[src/rtl/compute_slot_responder_if.sv]
// Dispatch / completion handshake between the HDU and the compute responder.
// The master side (HDU) issues dispatch strobes and receives completions;
// the slave side (compute responder) does the reverse. There is no ready:
// neither side can stall the other.
interface compute_slot_responder_if #(
  parameter int SLOT_W = 2
);
  logic              dispatch_valid;
  logic [SLOT_W-1:0] dispatch_slot;
  logic              compute_done_valid;
  logic [SLOT_W-1:0] compute_done_slot;

  modport master (
    output dispatch_valid,
    output dispatch_slot,
    input  compute_done_valid,
    input  compute_done_slot
  );

  modport slave (
    input  dispatch_valid,
    input  dispatch_slot,
    output compute_done_valid,
    output compute_done_slot
  );
endinterface

[src/rtl/compute_slot_responder.sv]
// Compute-side responder for the HDU dispatch interface. Each slot runs an
// IDLE -> RUN -> PEND -> IDLE lifecycle: a dispatch loads a latency counter,
// the slot becomes pending when the counter expires, and a round-robin
// arbiter frees one pending slot per cycle as a one-cycle completion strobe.
// Optional build macro COMPUTE_SLOT_RESP_JITTER_EN adds a 16-bit LFSR that
// perturbs each job's latency by 0..15 cycles.
module compute_slot_responder #(
  parameter int MAX_SLOTS   = 4,
  parameter int SLOT_W      = (MAX_SLOTS > 1) ? $clog2(MAX_SLOTS) : 1,
  parameter int LAT_W       = 8,
  parameter int DEFAULT_LAT = 16
) (
  input  logic                      clk,
  input  logic                      rst,
  compute_slot_responder_if.slave   bus,
  input  logic [LAT_W-1:0]          cfg_lat,
  input  logic                      cfg_lat_wr,
  input  logic                      done_hold,
  output logic [MAX_SLOTS-1:0]      busy_mask,
  output logic                      err_dup_dispatch,
  output logic [31:0]               stat_completed,
  output logic [31:0]               stat_dup
);

  typedef enum logic [1:0] {
    S_IDLE = 2'd0,
    S_RUN  = 2'd1,
    S_PEND = 2'd2
  } slot_state_t;

  slot_state_t       state [MAX_SLOTS];
  logic [LAT_W-1:0]  cnt   [MAX_SLOTS];
  logic [LAT_W-1:0]  lat_reg;
  logic [SLOT_W-1:0] ptr;

  logic              grant_vld;
  logic [SLOT_W-1:0] grant_idx;
  logic [SLOT_W-1:0] cand;
  logic              slot_in_range;
  logic              slot_idle;
  logic              accept;
  logic              dup;
  logic [LAT_W-1:0]  lat_eff;

  // Saturate a widened latency sum to the counter range; zero becomes one
  // so every job spends at least one cycle in RUN.
  function automatic logic [LAT_W-1:0] clamp_lat(input logic [LAT_W:0] sum);
    if (sum[LAT_W])
      return '1;
    else if (sum[LAT_W-1:0] == '0)
      return LAT_W'(1);
    else
      return sum[LAT_W-1:0];
  endfunction

  // Round-robin successor of the granted slot.
  function automatic logic [SLOT_W-1:0] next_ptr(input logic [SLOT_W-1:0] g);
    if (g == SLOT_W'(MAX_SLOTS - 1))
      return '0;
    else
      return g + SLOT_W'(1);
  endfunction

  // Dispatch decode: out-of-range or non-idle targets are duplicates.
  always_comb begin
    slot_in_range = 1'b0;
    slot_idle     = 1'b0;
    for (int s = 0; s < MAX_SLOTS; s++) begin
      if (bus.dispatch_slot == SLOT_W'(s)) begin
        slot_in_range = 1'b1;
        slot_idle     = (state[s] == S_IDLE);
      end
    end
    accept = bus.dispatch_valid && slot_in_range && slot_idle;
    dup    = bus.dispatch_valid && !accept;
  end

  // Round-robin search over pending slots starting at the pointer.
  always_comb begin
    grant_vld = 1'b0;
    grant_idx = '0;
    cand      = '0;
    for (int k = 0; k < MAX_SLOTS; k++) begin
      cand = SLOT_W'((int'(ptr) + k) % MAX_SLOTS);
      if (!grant_vld && state[cand] == S_PEND) begin
        grant_vld = 1'b1;
        grant_idx = cand;
      end
    end
    if (done_hold)
      grant_vld = 1'b0;
  end

`ifdef COMPUTE_SLOT_RESP_JITTER_EN
  logic [15:0] lfsr;

  // Fibonacci LFSR (taps 16,14,13,11), stepped once per accepted dispatch.
  always_ff @(posedge clk) begin
    if (rst)
      lfsr <= 16'hACE1;
    else if (accept)
      lfsr <= {lfsr[14:0], lfsr[15] ^ lfsr[13] ^ lfsr[12] ^ lfsr[10]};
  end

  assign lat_eff = clamp_lat({1'b0, lat_reg} + (LAT_W + 1)'(lfsr[3:0]));
`else
  assign lat_eff = clamp_lat({1'b0, lat_reg});
`endif

  // Per-slot lifecycle FSMs with the registered busy mask.
  always_ff @(posedge clk) begin
    if (rst) begin
      for (int s = 0; s < MAX_SLOTS; s++)
        state[s] <= S_IDLE;
      busy_mask <= '0;
    end else begin
      for (int s = 0; s < MAX_SLOTS; s++) begin
        case (state[s])
          S_IDLE: begin
            if (accept && bus.dispatch_slot == SLOT_W'(s)) begin
              state[s]     <= S_RUN;
              cnt[s]       <= lat_eff;
              busy_mask[s] <= 1'b1;
            end
          end
          S_RUN: begin
            cnt[s] <= cnt[s] - LAT_W'(1);
            if (cnt[s] == LAT_W'(1))
              state[s] <= S_PEND;
          end
          S_PEND: begin
            if (grant_vld && grant_idx == SLOT_W'(s)) begin
              state[s]     <= S_IDLE;
              busy_mask[s] <= 1'b0;
            end
          end
          default: state[s] <= S_IDLE;
        endcase
      end
    end
  end

  // Latency register, arbiter pointer, completion strobe, error pulse, stats.
  always_ff @(posedge clk) begin
    if (rst) begin
      lat_reg                <= LAT_W'(DEFAULT_LAT);
      ptr                    <= '0;
      bus.compute_done_valid <= 1'b0;
      bus.compute_done_slot  <= '0;
      err_dup_dispatch       <= 1'b0;
      stat_completed         <= '0;
      stat_dup               <= '0;
    end else begin
      if (cfg_lat_wr)
        lat_reg <= cfg_lat;
      bus.compute_done_valid <= grant_vld;
      if (grant_vld) begin
        bus.compute_done_slot <= grant_idx;
        ptr                   <= next_ptr(grant_idx);
        stat_completed        <= stat_completed + 32'd1;
      end
      err_dup_dispatch <= dup;
      if (dup)
        stat_dup <= stat_dup + 32'd1;
    end
  end

endmodule

[src/flat_wrapper.sv]
// flat-port wrapper written by rule: the top's interface ports become plain ports
module compute_slot_responder_flat 
#(
  parameter int MAX_SLOTS   = 4,
  parameter int SLOT_W      = (MAX_SLOTS > 1) ? $clog2(MAX_SLOTS) : 1,
  parameter int LAT_W       = 8,
  parameter int DEFAULT_LAT = 16
)
  (clk, rst, cfg_lat, cfg_lat_wr, done_hold, busy_mask, err_dup_dispatch, stat_completed, stat_dup, bus_dispatch_valid, bus_dispatch_slot, bus_compute_done_valid, bus_compute_done_slot);
  compute_slot_responder_if #(.SLOT_W(SLOT_W)) bus_i ();
  input  logic clk;
  input  logic rst;
  input  logic [LAT_W-1:0] cfg_lat;
  input  logic cfg_lat_wr;
  input  logic done_hold;
  output logic [MAX_SLOTS-1:0] busy_mask;
  output logic err_dup_dispatch;
  output logic [31:0] stat_completed;
  output logic [31:0] stat_dup;
  input wire logic [$bits(bus_i.dispatch_valid)-1:0] bus_dispatch_valid;
  input wire logic [$bits(bus_i.dispatch_slot)-1:0] bus_dispatch_slot;
  output wire logic [$bits(bus_i.compute_done_valid)-1:0] bus_compute_done_valid;
  output wire logic [$bits(bus_i.compute_done_slot)-1:0] bus_compute_done_slot;
  assign bus_i.dispatch_valid = bus_dispatch_valid;
  assign bus_i.dispatch_slot = bus_dispatch_slot;
  assign bus_compute_done_valid = bus_i.compute_done_valid;
  assign bus_compute_done_slot = bus_i.compute_done_slot;
  compute_slot_responder #(.MAX_SLOTS(MAX_SLOTS), .SLOT_W(SLOT_W), .LAT_W(LAT_W), .DEFAULT_LAT(DEFAULT_LAT)) u_core (.clk(clk), .rst(rst), .bus(bus_i), .cfg_lat(cfg_lat), .cfg_lat_wr(cfg_lat_wr), .done_hold(done_hold), .busy_mask(busy_mask), .err_dup_dispatch(err_dup_dispatch), .stat_completed(stat_completed), .stat_dup(stat_dup));
endmodule
[config.mk]
export PLATFORM = ihp-sg13g2
export DESIGN_NAME = compute_slot_responder_flat
export DESIGN_NICKNAME = d
export VERILOG_FILES = /design/src/rtl/compute_slot_responder_if.sv /design/src/rtl/compute_slot_responder.sv /design/src/flat_wrapper.sv
export SDC_FILE = /design/constraint.sdc
export NUM_CORES = 1
export LEC_CHECK = 0
export ABC_AREA = 1
export BUFFER_PORTS_ARGS = -buffer_cell sg13g2_buf_2
export CAP_MARGIN = 20
export CORE_ASPECT_RATIO = 2
export CORE_UTILIZATION = 58
export CTS_CLUSTER_SIZE = 7
export DETAILED_ROUTE_END_ITERATION = 10
export PLACE_DENSITY = 0.91
export SLEW_MARGIN = 15
export SYNTH_ARGS = -nofsm -noshare
export SYNTH_HDL_FRONTEND = slang
export SYNTH_SLANG_ARGS = --single-unit
[constraint.sdc]
create_clock -name clk -period 2.9 [get_ports clk]
set_clock_uncertainty 0.15 [all_clocks]
set_input_delay 0.29 -clock clk [delete_from_list [all_inputs] [get_ports clk]]
set_output_delay 0.29 -clock clk [all_outputs]
set_load 0.02 [all_outputs]
==> metrics.csv, run 1 <==
stage;metric;value;unit
die;Die Y;233;microns
logic_synthesis;synthesized area;11400;sq um
clock_network;CTS Root Buffer Type;buf_8;
layout;share of layout cells above drive strength 1;15.3;%
placed_design;GPL Wtd Cong;0.515;
clock_network;# hold bufs at CTS;8;
worst_setup_path;CP arrival;2.70;ns
timing;period utilization;90.1;%
pwr;VDD IR max;3490;uV
logic_synthesis;Synth Register Bits;124;
clock_network;CTS tree;done;
pwr;Static Leak;0.397;uW
layout;P&R area growth vs syn;29.2;%
drt;Metal3 wire len;7730;microns
logic_synthesis;synth top area cells;dfrbpq_1 53%, nor2_1 7.9%, nand2_1 6.1%, nor3_1 5.4%, inv_1 5.2%;
layout;largest registers;u_core.cnt (32), u_core.stat_completed (32), u_core.stat_dup (32);
worst_hold_path;Hold Path End;u_core.lat_reg[6];
clock_network;Max clock buf depth;3;
drt;post-DR vias/cell;5.66;
die;core area;19400;sq um
drt;1st-iter DRT viols;601;
logic_synthesis;synthesized area per cell;14.8;sq um
logic_synthesis;Post-synth top cells;124 x dfrbpq_1, 124 x nor2_1, 110 x inv_1, 96 x nand2_1, 68 x nor3_1;
clock_network;Setup Buffers After CTS;0;
worst_hold_path;hold depth;3;
die;die area;31300;sq um
clock_network;cts bufs inserted;49;
worst_setup_path;CP max stage cell;nand4_1;
clock_network;Clock Latency Late Sink;0.37;ns
worst_hold_path;hold path start;cfg_lat[6];
die;Die X;134;microns
die;Starting Density;58.8;%
die;total I/O pin count;87;
worst_setup_path;crit-path max FO;6;
worst_setup_path;Worst Setup Start Kind;register;
clock_network;clock sinks;124;
worst_setup_path;Worst R2R Start;u_core.state[3][1];
drt;WL per Instance;22.6;microns
placed_design;IO buf count;86;
worst_setup_path;crit-path cells;nor2_1 > nand2_2 > nand2_2 > nor2_2 > nand4_1 > nor3_2 > nand4_1 > nor3_2 > nand4_1 > nor3_2 > nand4_1 > nor3_2 > nand3_1 > nand2_1 > nand2_1 > nor2b_2;
placed_design;Cells after DPL;988;
layout;diode count;0;
global_routing;largest net degree at the start of global routing;17;
clock_network;post-CTS resize count;0;
timing;max-fanout violation count;1;
layout;Nets;1062;
logic_synthesis;synth unique cells;34;
logic_synthesis;cell taking the most area after synthesis;dfrbpq_1;
timing;Max Fclk;0.383;GHz
timing;final max-slew violation count;0;
logic_synthesis;top-area cell type share of the netlist area;53.2;%
worst_setup_path;FF-to-FF End;u_core.stat_dup[31];
global_routing;global-route wire length before repair;37100;microns
die;TAP cells;0;
worst_setup_path;flop2flop setup slack;0.29;ns
drt;Metal4 wire len;2100;microns
global_routing;Global Route Usage Sum;10.6;%
run_status;status;finished with violations;
worst_setup_path;WP data required;2.99;ns
pwr;Pwr Density;362;nW/um^2
timing;final setup fails;0;
timing;Final Hold Viols;0;
layout;final non-filler cell total;1049;
placed_design;detailed placer's ending HPWL;17500;microns
worst_setup_path;R2R depth;16;
die;number of cell rows;52;
logic_synthesis;Seq/Total Area, Yosys;53.2;%
drt;drt total wl;23700;microns
logic_synthesis;post-synthesis cell count;774;
global_routing;initial antenna violation count;0;
timing;Slew @ Worst Pin;0.490;ns
drt;Metal2 Wirelength;13800;microns
logic_synthesis;Top FF cell, synth;dfrbpq_1;
worst_setup_path;critical path class;register to register;
drt;Final ANT Viol Nets;0;
global_routing;vias in the first global route;5558;
layout;fin util;75.9;%
logic_synthesis;YS warnings;1;
worst_setup_path;Setup crit end kind;register;
drt;drc violations;0;
clock_network;Reg clk slew, reported paths;0.03;ns
drt;1st-pass router iterations;5;
worst_hold_path;Hold Path Class;input port to register;
run_status;failing checks;max-fanout violations;
timing;Tmin final;2.61;ns
clock_network;H-tree levels;5;
timing;RSZ-0062 raised after global routing;no;
flow_run;# Max-Cap Violations;0;
drt;via count;5933;
global_routing;GRT overflow;0;
worst_setup_path;CP peak stage delay;0.23;ns
timing;max_slew headroom;80.5;%
timing;Setup TNS;0;ns
-- logic make-up (layout without fill, tap and decap cells) --
logic type | Yosys count | after routing | synth area share (%)
simple gates | 412 | 412 | 30.7
buf+inv | 128 | 280 | 6.71
flops | 124 | 124 | 53.2
compound gates | 103 | 103 | 8.54
xor+xnor | 4 | 4 | 0.508
mux | 2 | 2 | 0.318
other cells | 1 | 124 | 0.0636
-- worst max-delay path, delay by kind of cell (launching register included) --
family / cells / cell delay (ns)
and+or+nand+nor: 16 / 2.14
DFF: 1 / 0.22
-- how the worst max path moves through the flow --
stage / to / from / slack (ns) / cells after the start
floorplan: u_core.stat_dup[31] / bus_dispatch_slot[0] / 0.68 / 17
global placement: u_core.stat_dup[31] / bus_dispatch_slot[0] / 0.25 / 18
detailed placement: u_core.stat_dup[31] / bus_dispatch_slot[0] / 0.12 / 18
CTS: u_core.stat_dup[31] / u_core.state[3][1] / 0.25 / 16
global route: u_core.stat_dup[31] / u_core.state[0][1] / 0.004 / 16
finish: u_core.stat_dup[31] / u_core.state[3][1] / 0.29 / 16
-- area by class of cell --
type,instances,area [sq um]
repair buffers,113,1050
inverters,114,631
clock buffers,49,1500
multi-input cells,521,4570
flip-flops and latches,124,6070
tie cells,124,900
fillers,819,4680
clock inverters,4,21.8
-- routing by layer --
metal   global-route usage [%]  vias to the layer above  part of all wire, %
Metal5                       0                        -                    0
Metal4                    1.21                        0                  8.9
Metal3                    12.2                      261                   33
Metal2                    31.2                     2604                   58
Metal1                       -                     3068                    -
-- metrics by stage --
step	instance area [sq um]	power (uW)	worst slack (ns)	hold WS, ns
global route	14800	5500	0.00420	0.0359
CTS	14800	5320	0.247	0.0209
finish	14800	5330	0.288	0.0548
detailed placement	13100	3030	0.123	0.143
global placement	13100	3010	0.254	0.130
floorplan	12300	2930	0.680	0.119
-- placed cells by master, fill, tap and decap left out, drive strengths merged --
cell type	n
a21o	2
a21oi	45
a221oi	2
a22oi	10
and2	8
and3	5
and4	1
buf	154
dfrbpq	124
dlygate4sd3	8
inv	118
mux2	2
nand2	104
nand2b	10
nand3	38
nand3b	5
nand4	18
nor2	128
nor2b	14
nor3	75
nor4	4
o21ai	44
or2	1
or3	1
tiehi	124
xnor2	1
xor2	3
-- power breakdown --
| group | internal, uW | switching (uW) |
|---|---|---|
| logic | 143 | 232 |
| clock network | 1640 | 651 |
| registers | 2570 | 102 |
No activity file was read; power rests on OpenSTA's default activity.
==> run 2: changes to the inputs <==
--- a/config.mk
+++ b/config.mk
@@ -5,14 +5,13 @@
 export SDC_FILE = /design/constraint.sdc
 export NUM_CORES = 1
 export LEC_CHECK = 0
-export ABC_AREA = 1
 export BUFFER_PORTS_ARGS = -buffer_cell sg13g2_buf_2
 export CAP_MARGIN = 20
 export CORE_ASPECT_RATIO = 2
-export CORE_UTILIZATION = 58
+export CORE_UTILIZATION = 31
 export CTS_CLUSTER_SIZE = 7
 export DETAILED_ROUTE_END_ITERATION = 10
-export PLACE_DENSITY = 0.91
+export PLACE_DENSITY = 0.57
 export SLEW_MARGIN = 15
 export SYNTH_ARGS = -nofsm -noshare
 export SYNTH_HDL_FRONTEND = slang
==> run 2 against run 1 <==
- the flow still finishes with violations (max-fanout violations)
- synthesized cell count down 6.3%
- non-clock buffer count increased by 26
- global-route usage is 4.7 points lower
- die area rose by 75%
- highest routed layer unchanged
==> metrics.csv, run 2 <==
stage;metric;value;unit;change
timing;Tmin final;1.95;ns;-0.662 ns
layout;final non-filler cell total;1001;;-4.6%
die;Die X;175;microns;+30%
pwr;combinational power share;5.4;%;-1.6 points
run_status;failing checks;max-fanout violations;;
pwr;switching power;910;uW;-7.6%
drt;Metal4 wire len;434;microns;-79%
pwr;Flop pwr share;50.8;%;+0.7 points
worst_setup_path;CP arrival;2.05;ns;-0.65 ns
global_routing;initial antenna violation count;0;;unchanged
die;Die Y;315;microns;+35%
drt;Metal2 Wirelength;14000;microns;+0.92%
timing;max_slew headroom;85.2;%;+4.8 points
worst_setup_path;Setup crit end kind;register;;
clock_network;Clock Latency Late Sink;0.37;ns;about the same
clock_network;CTS tree;done;;
placed_design;GPL Wtd Cong;0.481;;-6.5%
logic_synthesis;Post-synth top cells;124 x dfrbpq_1, 110 x nor2_1, 51 x nand2_1, 44 x a21oi_1, 41 x xnor2_1;;
logic_synthesis;synthesized area per cell;16.7;sq um;+13%
worst_setup_path;R2R depth;9;;-7
logic_synthesis;synth top area cells;dfrbpq_1 50%, nor2_1 6.6%, xnor2_1 4.9%, a21oi_1 3.3%, nand2_1 3.1%;;
timing;final setup fails;0;;unchanged
timing;period utilization;67.3;%;-23 points
worst_setup_path;Worst R2R Start;u_core.state[1][0];;
worst_setup_path;crit-path max FO;8;;+2
global_routing;largest net degree at the start of global routing;17;;unchanged
clock_network;post-CTS resize count;0;;unchanged
timing;max-fanout violation count;1;;unchanged
global_routing;global-route wire length before repair;37000;microns;-0.37%
logic_synthesis;cell taking the most area after synthesis;dfrbpq_1;;
die;core area;38400;sq um;+98%
die;Starting Density;31.5;%;-27 points
global_routing;Global Route Usage Sum;5.93;%;-4.7 points
pwr;VDD IR max;5360;uV;+54%
drt;drt total wl;23300;microns;-1.8%
logic_synthesis;most numerous cell in the Yosys netlist;dfrbpq_1;;
pwr;switching power share of the total;17.4;%;-1.1 points
placed_design;Cells after DPL;929;;-6.0%
worst_setup_path;Worst Setup Start Kind;register;;
worst_setup_path;Critical Path Sink;u_core.stat_completed[13];;
drt;1st-iter DRT viols;195;;-68%
drt;Final ANT Viol Nets;0;;unchanged
clock_network;Max clock buf depth;3;;unchanged
clock_network;CTS Root Buffer Type;buf_8;;
timing;RSZ-0062 raised after global routing;no;;
pwr;Static Leak;1.51;uW;+280%
drt;post-DR vias/cell;5.38;;-4.8%
placed_design;IO buf count;86;;unchanged
global_routing;vias in the first global route;5541;;-0.31%
layout;commonest non-fill, non-tap cells in the layout;124 x dfrbpq_1, 124 x tiehi, 110 x nor2_1, 88 x buf_2, 51 x nand2_1;;
placed_design;detailed placer's ending HPWL;17700;microns;+1.7%
drt;1st-pass router iterations;4;;-1
clock_network;H-tree levels;5;;unchanged
pwr;clock power share;43.8;%;+0.9 points
clock_network;Reg clk slew, reported paths;0.02;ns;about the same
timing;final max-slew violation count;0;;unchanged
die;die area;55000;sq um;+75%
logic_synthesis;post-synthesis cell count;725;;-6.3%
timing;Max Fclk;0.513;GHz;+34%
logic_synthesis;Top FF cell, synth;dfrbpq_1;;
timing;Final Hold Viols;0;;unchanged
global_routing;GRT overflow;0;;unchanged
layout;diode count;0;;unchanged
logic_synthesis;Seq/Total Area, Yosys;50.1;%;-3.1 points
logic_synthesis;synth unique cells;40;;+18%
flow_run;# Max-Cap Violations;0;;unchanged
logic_synthesis;YS warnings;1;;unchanged
logic_synthesis;top-area cell type share of the netlist area;50.1;%;-3.1 points
die;TAP cells;0;;unchanged
worst_setup_path;crit path launch;u_core.state[1][0];;
clock_network;clock sinks;124;;unchanged
timing;Slew @ Worst Pin;0.370;ns;-0.119 ns
clock_network;cts bufs inserted;49;;unchanged
pwr;Pwr Density;340;nW/um^2;-5.9%
drt;WL per Instance;23.2;microns;+2.9%
die;total I/O pin count;87;;unchanged
layout;largest registers;u_core.cnt (32), u_core.stat_completed (32), u_core.stat_dup (32);;
worst_setup_path;FF-to-FF End;u_core.stat_completed[13];;
layout;Nets;1014;;-4.5%
worst_setup_path;WP data required;3.00;ns;about the same
layout;share of layout cells above drive strength 1;16.2;%;+0.84 points
worst_hold_path;Hold Path Class;input port to register;;
worst_setup_path;critical path class;register to register;;
worst_setup_path;flop2flop setup slack;0.95;ns;+0.66 ns
drt;Metal3 wire len;8850;microns;+15%
drt;via count;5390;;-9.2%
layout;P&R area growth vs syn;26.9;%;
run_status;status;finished with violations;;
timing;Setup TNS;0;ns;unchanged
logic_synthesis;Synth Register Bits;124;;unchanged
logic_synthesis;synthesized area;12100;sq um;+6.1%
pwr;P_int;4320;uW;-0.67%
drt;drc violations;0;;unchanged
die;number of cell rows;73;;+40%
## run 2: kinds of logic after synthesis
group | after synthesis | share of synthesized area [%]
and+or+nand+nor | 341 | 25.7
DFF | 124 | 50.1
AOI/OAI and AO/OA | 103 | 8.28
xor gates and xnor gates | 64 | 7.67
other | 1 | 0.0599
muxes | 10 | 1.99
buffers and inverters | 82 | 6.19
## run 2: layout make-up
| cell class | count | area [sq um] |
|---|---|---|
| flip-flops and latches | 124 | 6070 |
| multi-input cells | 518 | 5280 |
| fillers | 2453 | 23000 |
| inverters | 43 | 250 |
| clock buffers | 49 | 1500 |
| clock inverters | 4 | 21.8 |
| tie cells | 124 | 900 |
| repair buffers | 139 | 1340 |
## run 2: worst max-delay path, stage by stage, from the launching register on
cell,delay [ns]
dfrbpq_1,0.23
nand2b_2,0.15
mux4_1,0.26
nand2_2,0.08
o21ai_1,0.30
buf_2,0.21
buf_1,0.20
nor2_1,0.08
xnor2_1,0.10
nor2_1,0.06
## run 2: through the flow
stage / power [uW] / cell area, sq um / util, % / hold slack [ns] / worst slack, ns
floorplan: 2860 / 13000 / - / 0.122 / 1.27
global placement: 2940 / 13500 / 35.2 / 0.126 / 0.972
detailed placement: 2940 / 13500 / 35.2 / 0.136 / 0.923
CTS: 5270 / 15400 / 40.0 / 0.0784 / 0.908
global route: 5410 / 15400 / 40.0 / 0.0862 / 0.698
finish: 5230 / 15400 / 40.0 / 0.0978 / 0.950
## run 2: worst min path at each step
stage                        startpoint                   to  cells past startpoint
CTS                          cfg_lat_wr    u_core.lat_reg[2]                      4
global route                 cfg_lat_wr    u_core.lat_reg[2]                      4
finish                       cfg_lat_wr    u_core.lat_reg[2]                      4
detailed placement  u_core.busy_mask[2]  u_core.busy_mask[2]                      2
global placement    u_core.busy_mask[2]  u_core.busy_mask[2]                      2
floorplan              u_core.cnt[0][5]     u_core.cnt[0][5]                      1
## run 2: layer usage
layer   vias to the layer above  GRT usage [%]  part of all wire, %
Metal1                     2986              -                    -
Metal5                        -              0                    0
Metal2                     2342           16.8                   60
Metal3                       62           7.98                   38
Metal4                        0         0.0330                  1.9
## run 2: power groups by stage
stage,logic (uW),registers (uW),clock network [uW]
2_1_floorplan,215,2640,0
3_3_place_gp,264,2670,0
3_5_place_dp,266,2670,0
4_1_cts,283,2660,2330
5_1_grt,324,2670,2420
6_report,284,2660,2290
## run 2: what timing repair did
| action | in CTS | in global routing |
|---|---|---|
| setup buffers | 0 | 0 |
| hold endpoints to repair | 10 | 0 |
| hold buffers | 19 | 0 |
==> run 3: changes to the inputs <==
--- a/config.mk
+++ b/config.mk
@@ -11,7 +11,7 @@
 export CORE_UTILIZATION = 31
 export CTS_CLUSTER_SIZE = 7
 export DETAILED_ROUTE_END_ITERATION = 10
-export PLACE_DENSITY = 0.57
+export PLACE_DENSITY = 0.59
 export SLEW_MARGIN = 15
 export SYNTH_ARGS = -nofsm -noshare
 export SYNTH_HDL_FRONTEND = slang
==> constraint.sdc (replaced) <==
create_clock -name clk -period 1.7 [get_ports clk]
set_clock_uncertainty 0.15 [all_clocks]
set_input_delay 0.17 -clock clk [delete_from_list [all_inputs] [get_ports clk]]
set_output_delay 0.17 -clock clk [all_outputs]
set_load 0.02 [all_outputs]
==> run 3 against run 2 <==
- the run still ends with max-fanout violations unresolved
- register-to-register slack worse by 0.86 ns
- clock power rose by 71%
- combinational power up 77%
- hold slack lost 0.077 ns
- final area increased by 3.7%
- sequential cell count is the same
- via count is 3.3% higher
- die area unchanged
- critical path type is now input port to register
- highest routed layer unchanged
==> metrics.csv, run 3 (synthesis gave the netlist of run 2 again) <==
stage;metric;value;unit;change
placed_design;Cells after DPL;969;;+4.3%
layout;final non-filler cell total;1057;;+5.6%
global_routing;vias in the first global route;5547;;+0.11%
drt;1st-pass router iterations;4;;unchanged
worst_setup_path;R2R depth;8;;-1
drt;via count;5567;;+3.3%
worst_setup_path;Worst Setup Start Kind;input port;;
clock_network;cts bufs inserted;49;;unchanged
layout;commonest non-fill, non-tap cells in the layout;124 x tiehi, 119 x dfrbpq_1, 108 x nor2_1, 96 x buf_2, 71 x buf_1;;
drt;Metal3 wire len;8880;microns;+0.40%
placed_design;Post-DP Area;13900;sq um;+2.5%
global_routing;largest net degree at the start of global routing;17;;unchanged
global_routing;grt peak-use layer;Metal2;;
pwr;switching power share of the total;17.5;%;+0.075 points
global_routing;GRT overflow;0;;unchanged
clock_network;Reg clk slew, reported paths;0.02;ns;about the same
worst_setup_path;CP arrival;1.73;ns;-0.32 ns
worst_hold_path;hold path start;cfg_lat_wr;;
run_status;status;finished with violations;;
worst_setup_path;Worst R2R Start;u_core.state[2][0];;
layout;P&R area growth vs syn;31.7;%;
drt;drt total wl;23200;microns;-0.17%
die;Die X;175;microns;unchanged
worst_setup_path;Setup crit end kind;register;;
timing;final worst slack;0.0582;ns;-0.891 ns
timing;period utilization;96.6;%;
global_routing;global-route wire length before repair;35900;microns;-2.8%
pwr;clock power share;43.8;%;about the same
timing;Max Fclk;0.609;GHz;
worst_setup_path;WP data required;1.79;ns;-1.21 ns
worst_hold_path;Hold Path Class;input port to register;;
global_routing;Metal2 GRT Util;16.3;%;-0.47 points
global_routing;Metal4 Resource Use GR;0;%;-0.033 points
run_status;failing checks;max-fanout violations;;
die;Die Y;315;microns;unchanged
global_routing;Global Route Usage Sum;5.73;%;-0.20 points
timing;Slew @ Worst Pin;0.295;ns;-0.0750 ns
pwr;Flop pwr share;50.6;%;-0.2 points
drt;Final ANT Viol Nets;0;;unchanged
placed_design;detailed placer's ending HPWL;17700;microns;-0.39%
die;TAP cells;0;;unchanged
layout;Nets;1070;;+5.5%
pwr;P_int;7380;uW;+71%
die;number of cell rows;73;;unchanged
pwr;combinational power share;5.6;%;+0.2 points
global_routing;initial antenna violation count;0;;unchanged
timing;Tmin final;1.64;ns;
placed_design;GPL Wtd Cong;0.481;;-0.10%
drt;1st-iter DRT viols;324;;+66%
layout;fin util;41.5;%;+1.5 points
placed_design;IO buf count;86;;unchanged
pwr;Static Leak;1.50;uW;-0.93%
die;total I/O pin count;87;;unchanged
drt;drc violations;0;;unchanged
drt;WL per Instance;22.0;microns;-5.5%
die;Starting Density;31.5;%;unchanged
timing;final max-slew violation count;0;;unchanged
timing;final setup fails;0;;unchanged
timing;max_slew headroom;88.2;%;+3.0 points
layout;largest registers;u_core.cnt (32), u_core.stat_completed (32), u_core.stat_dup (32);;
clock_network;CTS tree;done;;
worst_setup_path;critical path class;input port to register;;
pwr;switching power;1560;uW;+72%
global_routing;GRT Metal3 Usage;7.67;%;-0.31 points
pwr;VDD IR max;38400;uV;+620%
worst_hold_path;hold depth;4;;unchanged
pwr;final total power;8950;uW;+71%
drt;post-DR vias/cell;5.27;;-2.2%
flow_run;# Max-Cap Violations;0;;unchanged
worst_hold_path;Hold Path End;u_core.lat_reg[4];;
layout;post-route cell area;16000;sq um;+3.7%
drt;Metal4 wire len;512;microns;+18%
layout;share of layout cells above drive strength 1;17.8;%;+1.6 points
placed_design;DP Worst Slack;0.00379;ns;-0.919 ns
clock_network;Clock Latency Late Sink;0.37;ns;about the same
die;die area;55000;sq um;unchanged
layout;diode count;0;;unchanged
clock_network;CTS Root Buffer Type;buf_8;;
worst_setup_path;flop2flop setup slack;0.09;ns;-0.86 ns
clock_network;Max clock buf depth;3;;unchanged
drt;Metal2 Wirelength;13800;microns;-1.1%
pwr;Pwr Density;561;nW/um^2;+65%
layout;leading cell type in the layout, fill and taps excluded;tiehi;;
timing;max-fanout violation count;1;;unchanged
die;core area;38400;sq um;unchanged
worst_setup_path;crit-path max FO;4;;-4
clock_network;H-tree levels;5;;unchanged
timing;Final Hold Viols;0;;unchanged
clock_network;clock sinks;124;;unchanged
-- run 3: power by group through the flow --
stage | combinational [uW] | sequential [uW] | clock (uW)
5_1_grt | 576 | 4560 | 4130
6_report | 503 | 4530 | 3920
4_1_cts | 500 | 4530 | 3970
2_1_floorplan | 367 | 4510 | 0
3_3_place_gp | 458 | 4550 | 0
3_5_place_dp | 464 | 4560 | 0
-- run 3: worst max-delay path by stage --
| stage | startpoint | end | cells past startpoint |
|---|---|---|---|
| after floorplan | u_core.stat_dup[1] | u_core.stat_dup[22] | 9 |
| after global placement | u_core.stat_completed[6] | u_core.stat_completed[12] | 9 |
| after detailed placement | u_core.stat_completed[6] | u_core.stat_completed[12] | 9 |
| after CTS | u_core.state[1][0] | u_core.stat_completed[14] | 9 |
| after global routing | u_core.stat_dup[0] | u_core.stat_dup[28] | 8 |
| final | bus_dispatch_slot[1] | u_core.stat_dup[17] | 10 |
-- run 3: cell type report --
class                      instances  area, sq um
clock inverter                     4         21.8
inverter                          43          250
clock buffer                      49         1500
tie                              124          900
multi-input combinational        518         5340
sequential                       124         6080
fill                            2356        22500
timing repair buffer             195         1850
-- run 3: layer usage --
layer	part of all wire (%)	up-vias
Metal5	0	-
Metal4	2.2	0
Metal3	38	80
Metal2	60	2389
Metal1	-	3098
-- run 3: metrics by stage --
step	setup TNS [ns]	hold WS, ns
finish	0	0.0204
global placement	0	0.137
floorplan	0	0.118
global route	-0.0188	0.0245
detailed placement	0	0.140
CTS	0	0.000754
-- run 3: worst max-delay path: stages --
cell           delay, ns
dlygate4sd3_1       0.37
buf_2               0.11
inv_8               0.03
mux4_1              0.27
nor4_2              0.22
buf_2               0.15
and2_2              0.13
nand3_1             0.10
xor2_1              0.12
nor2_1              0.06
-- run 3: repair_timing --
action,in CTS,in global routing
setup endpoints to repair,1,43
setup buffers,1,10
pin swaps,1,11
hold buffers,24,0
resized for setup,0,21
endpoints found under the hold margin,16,0
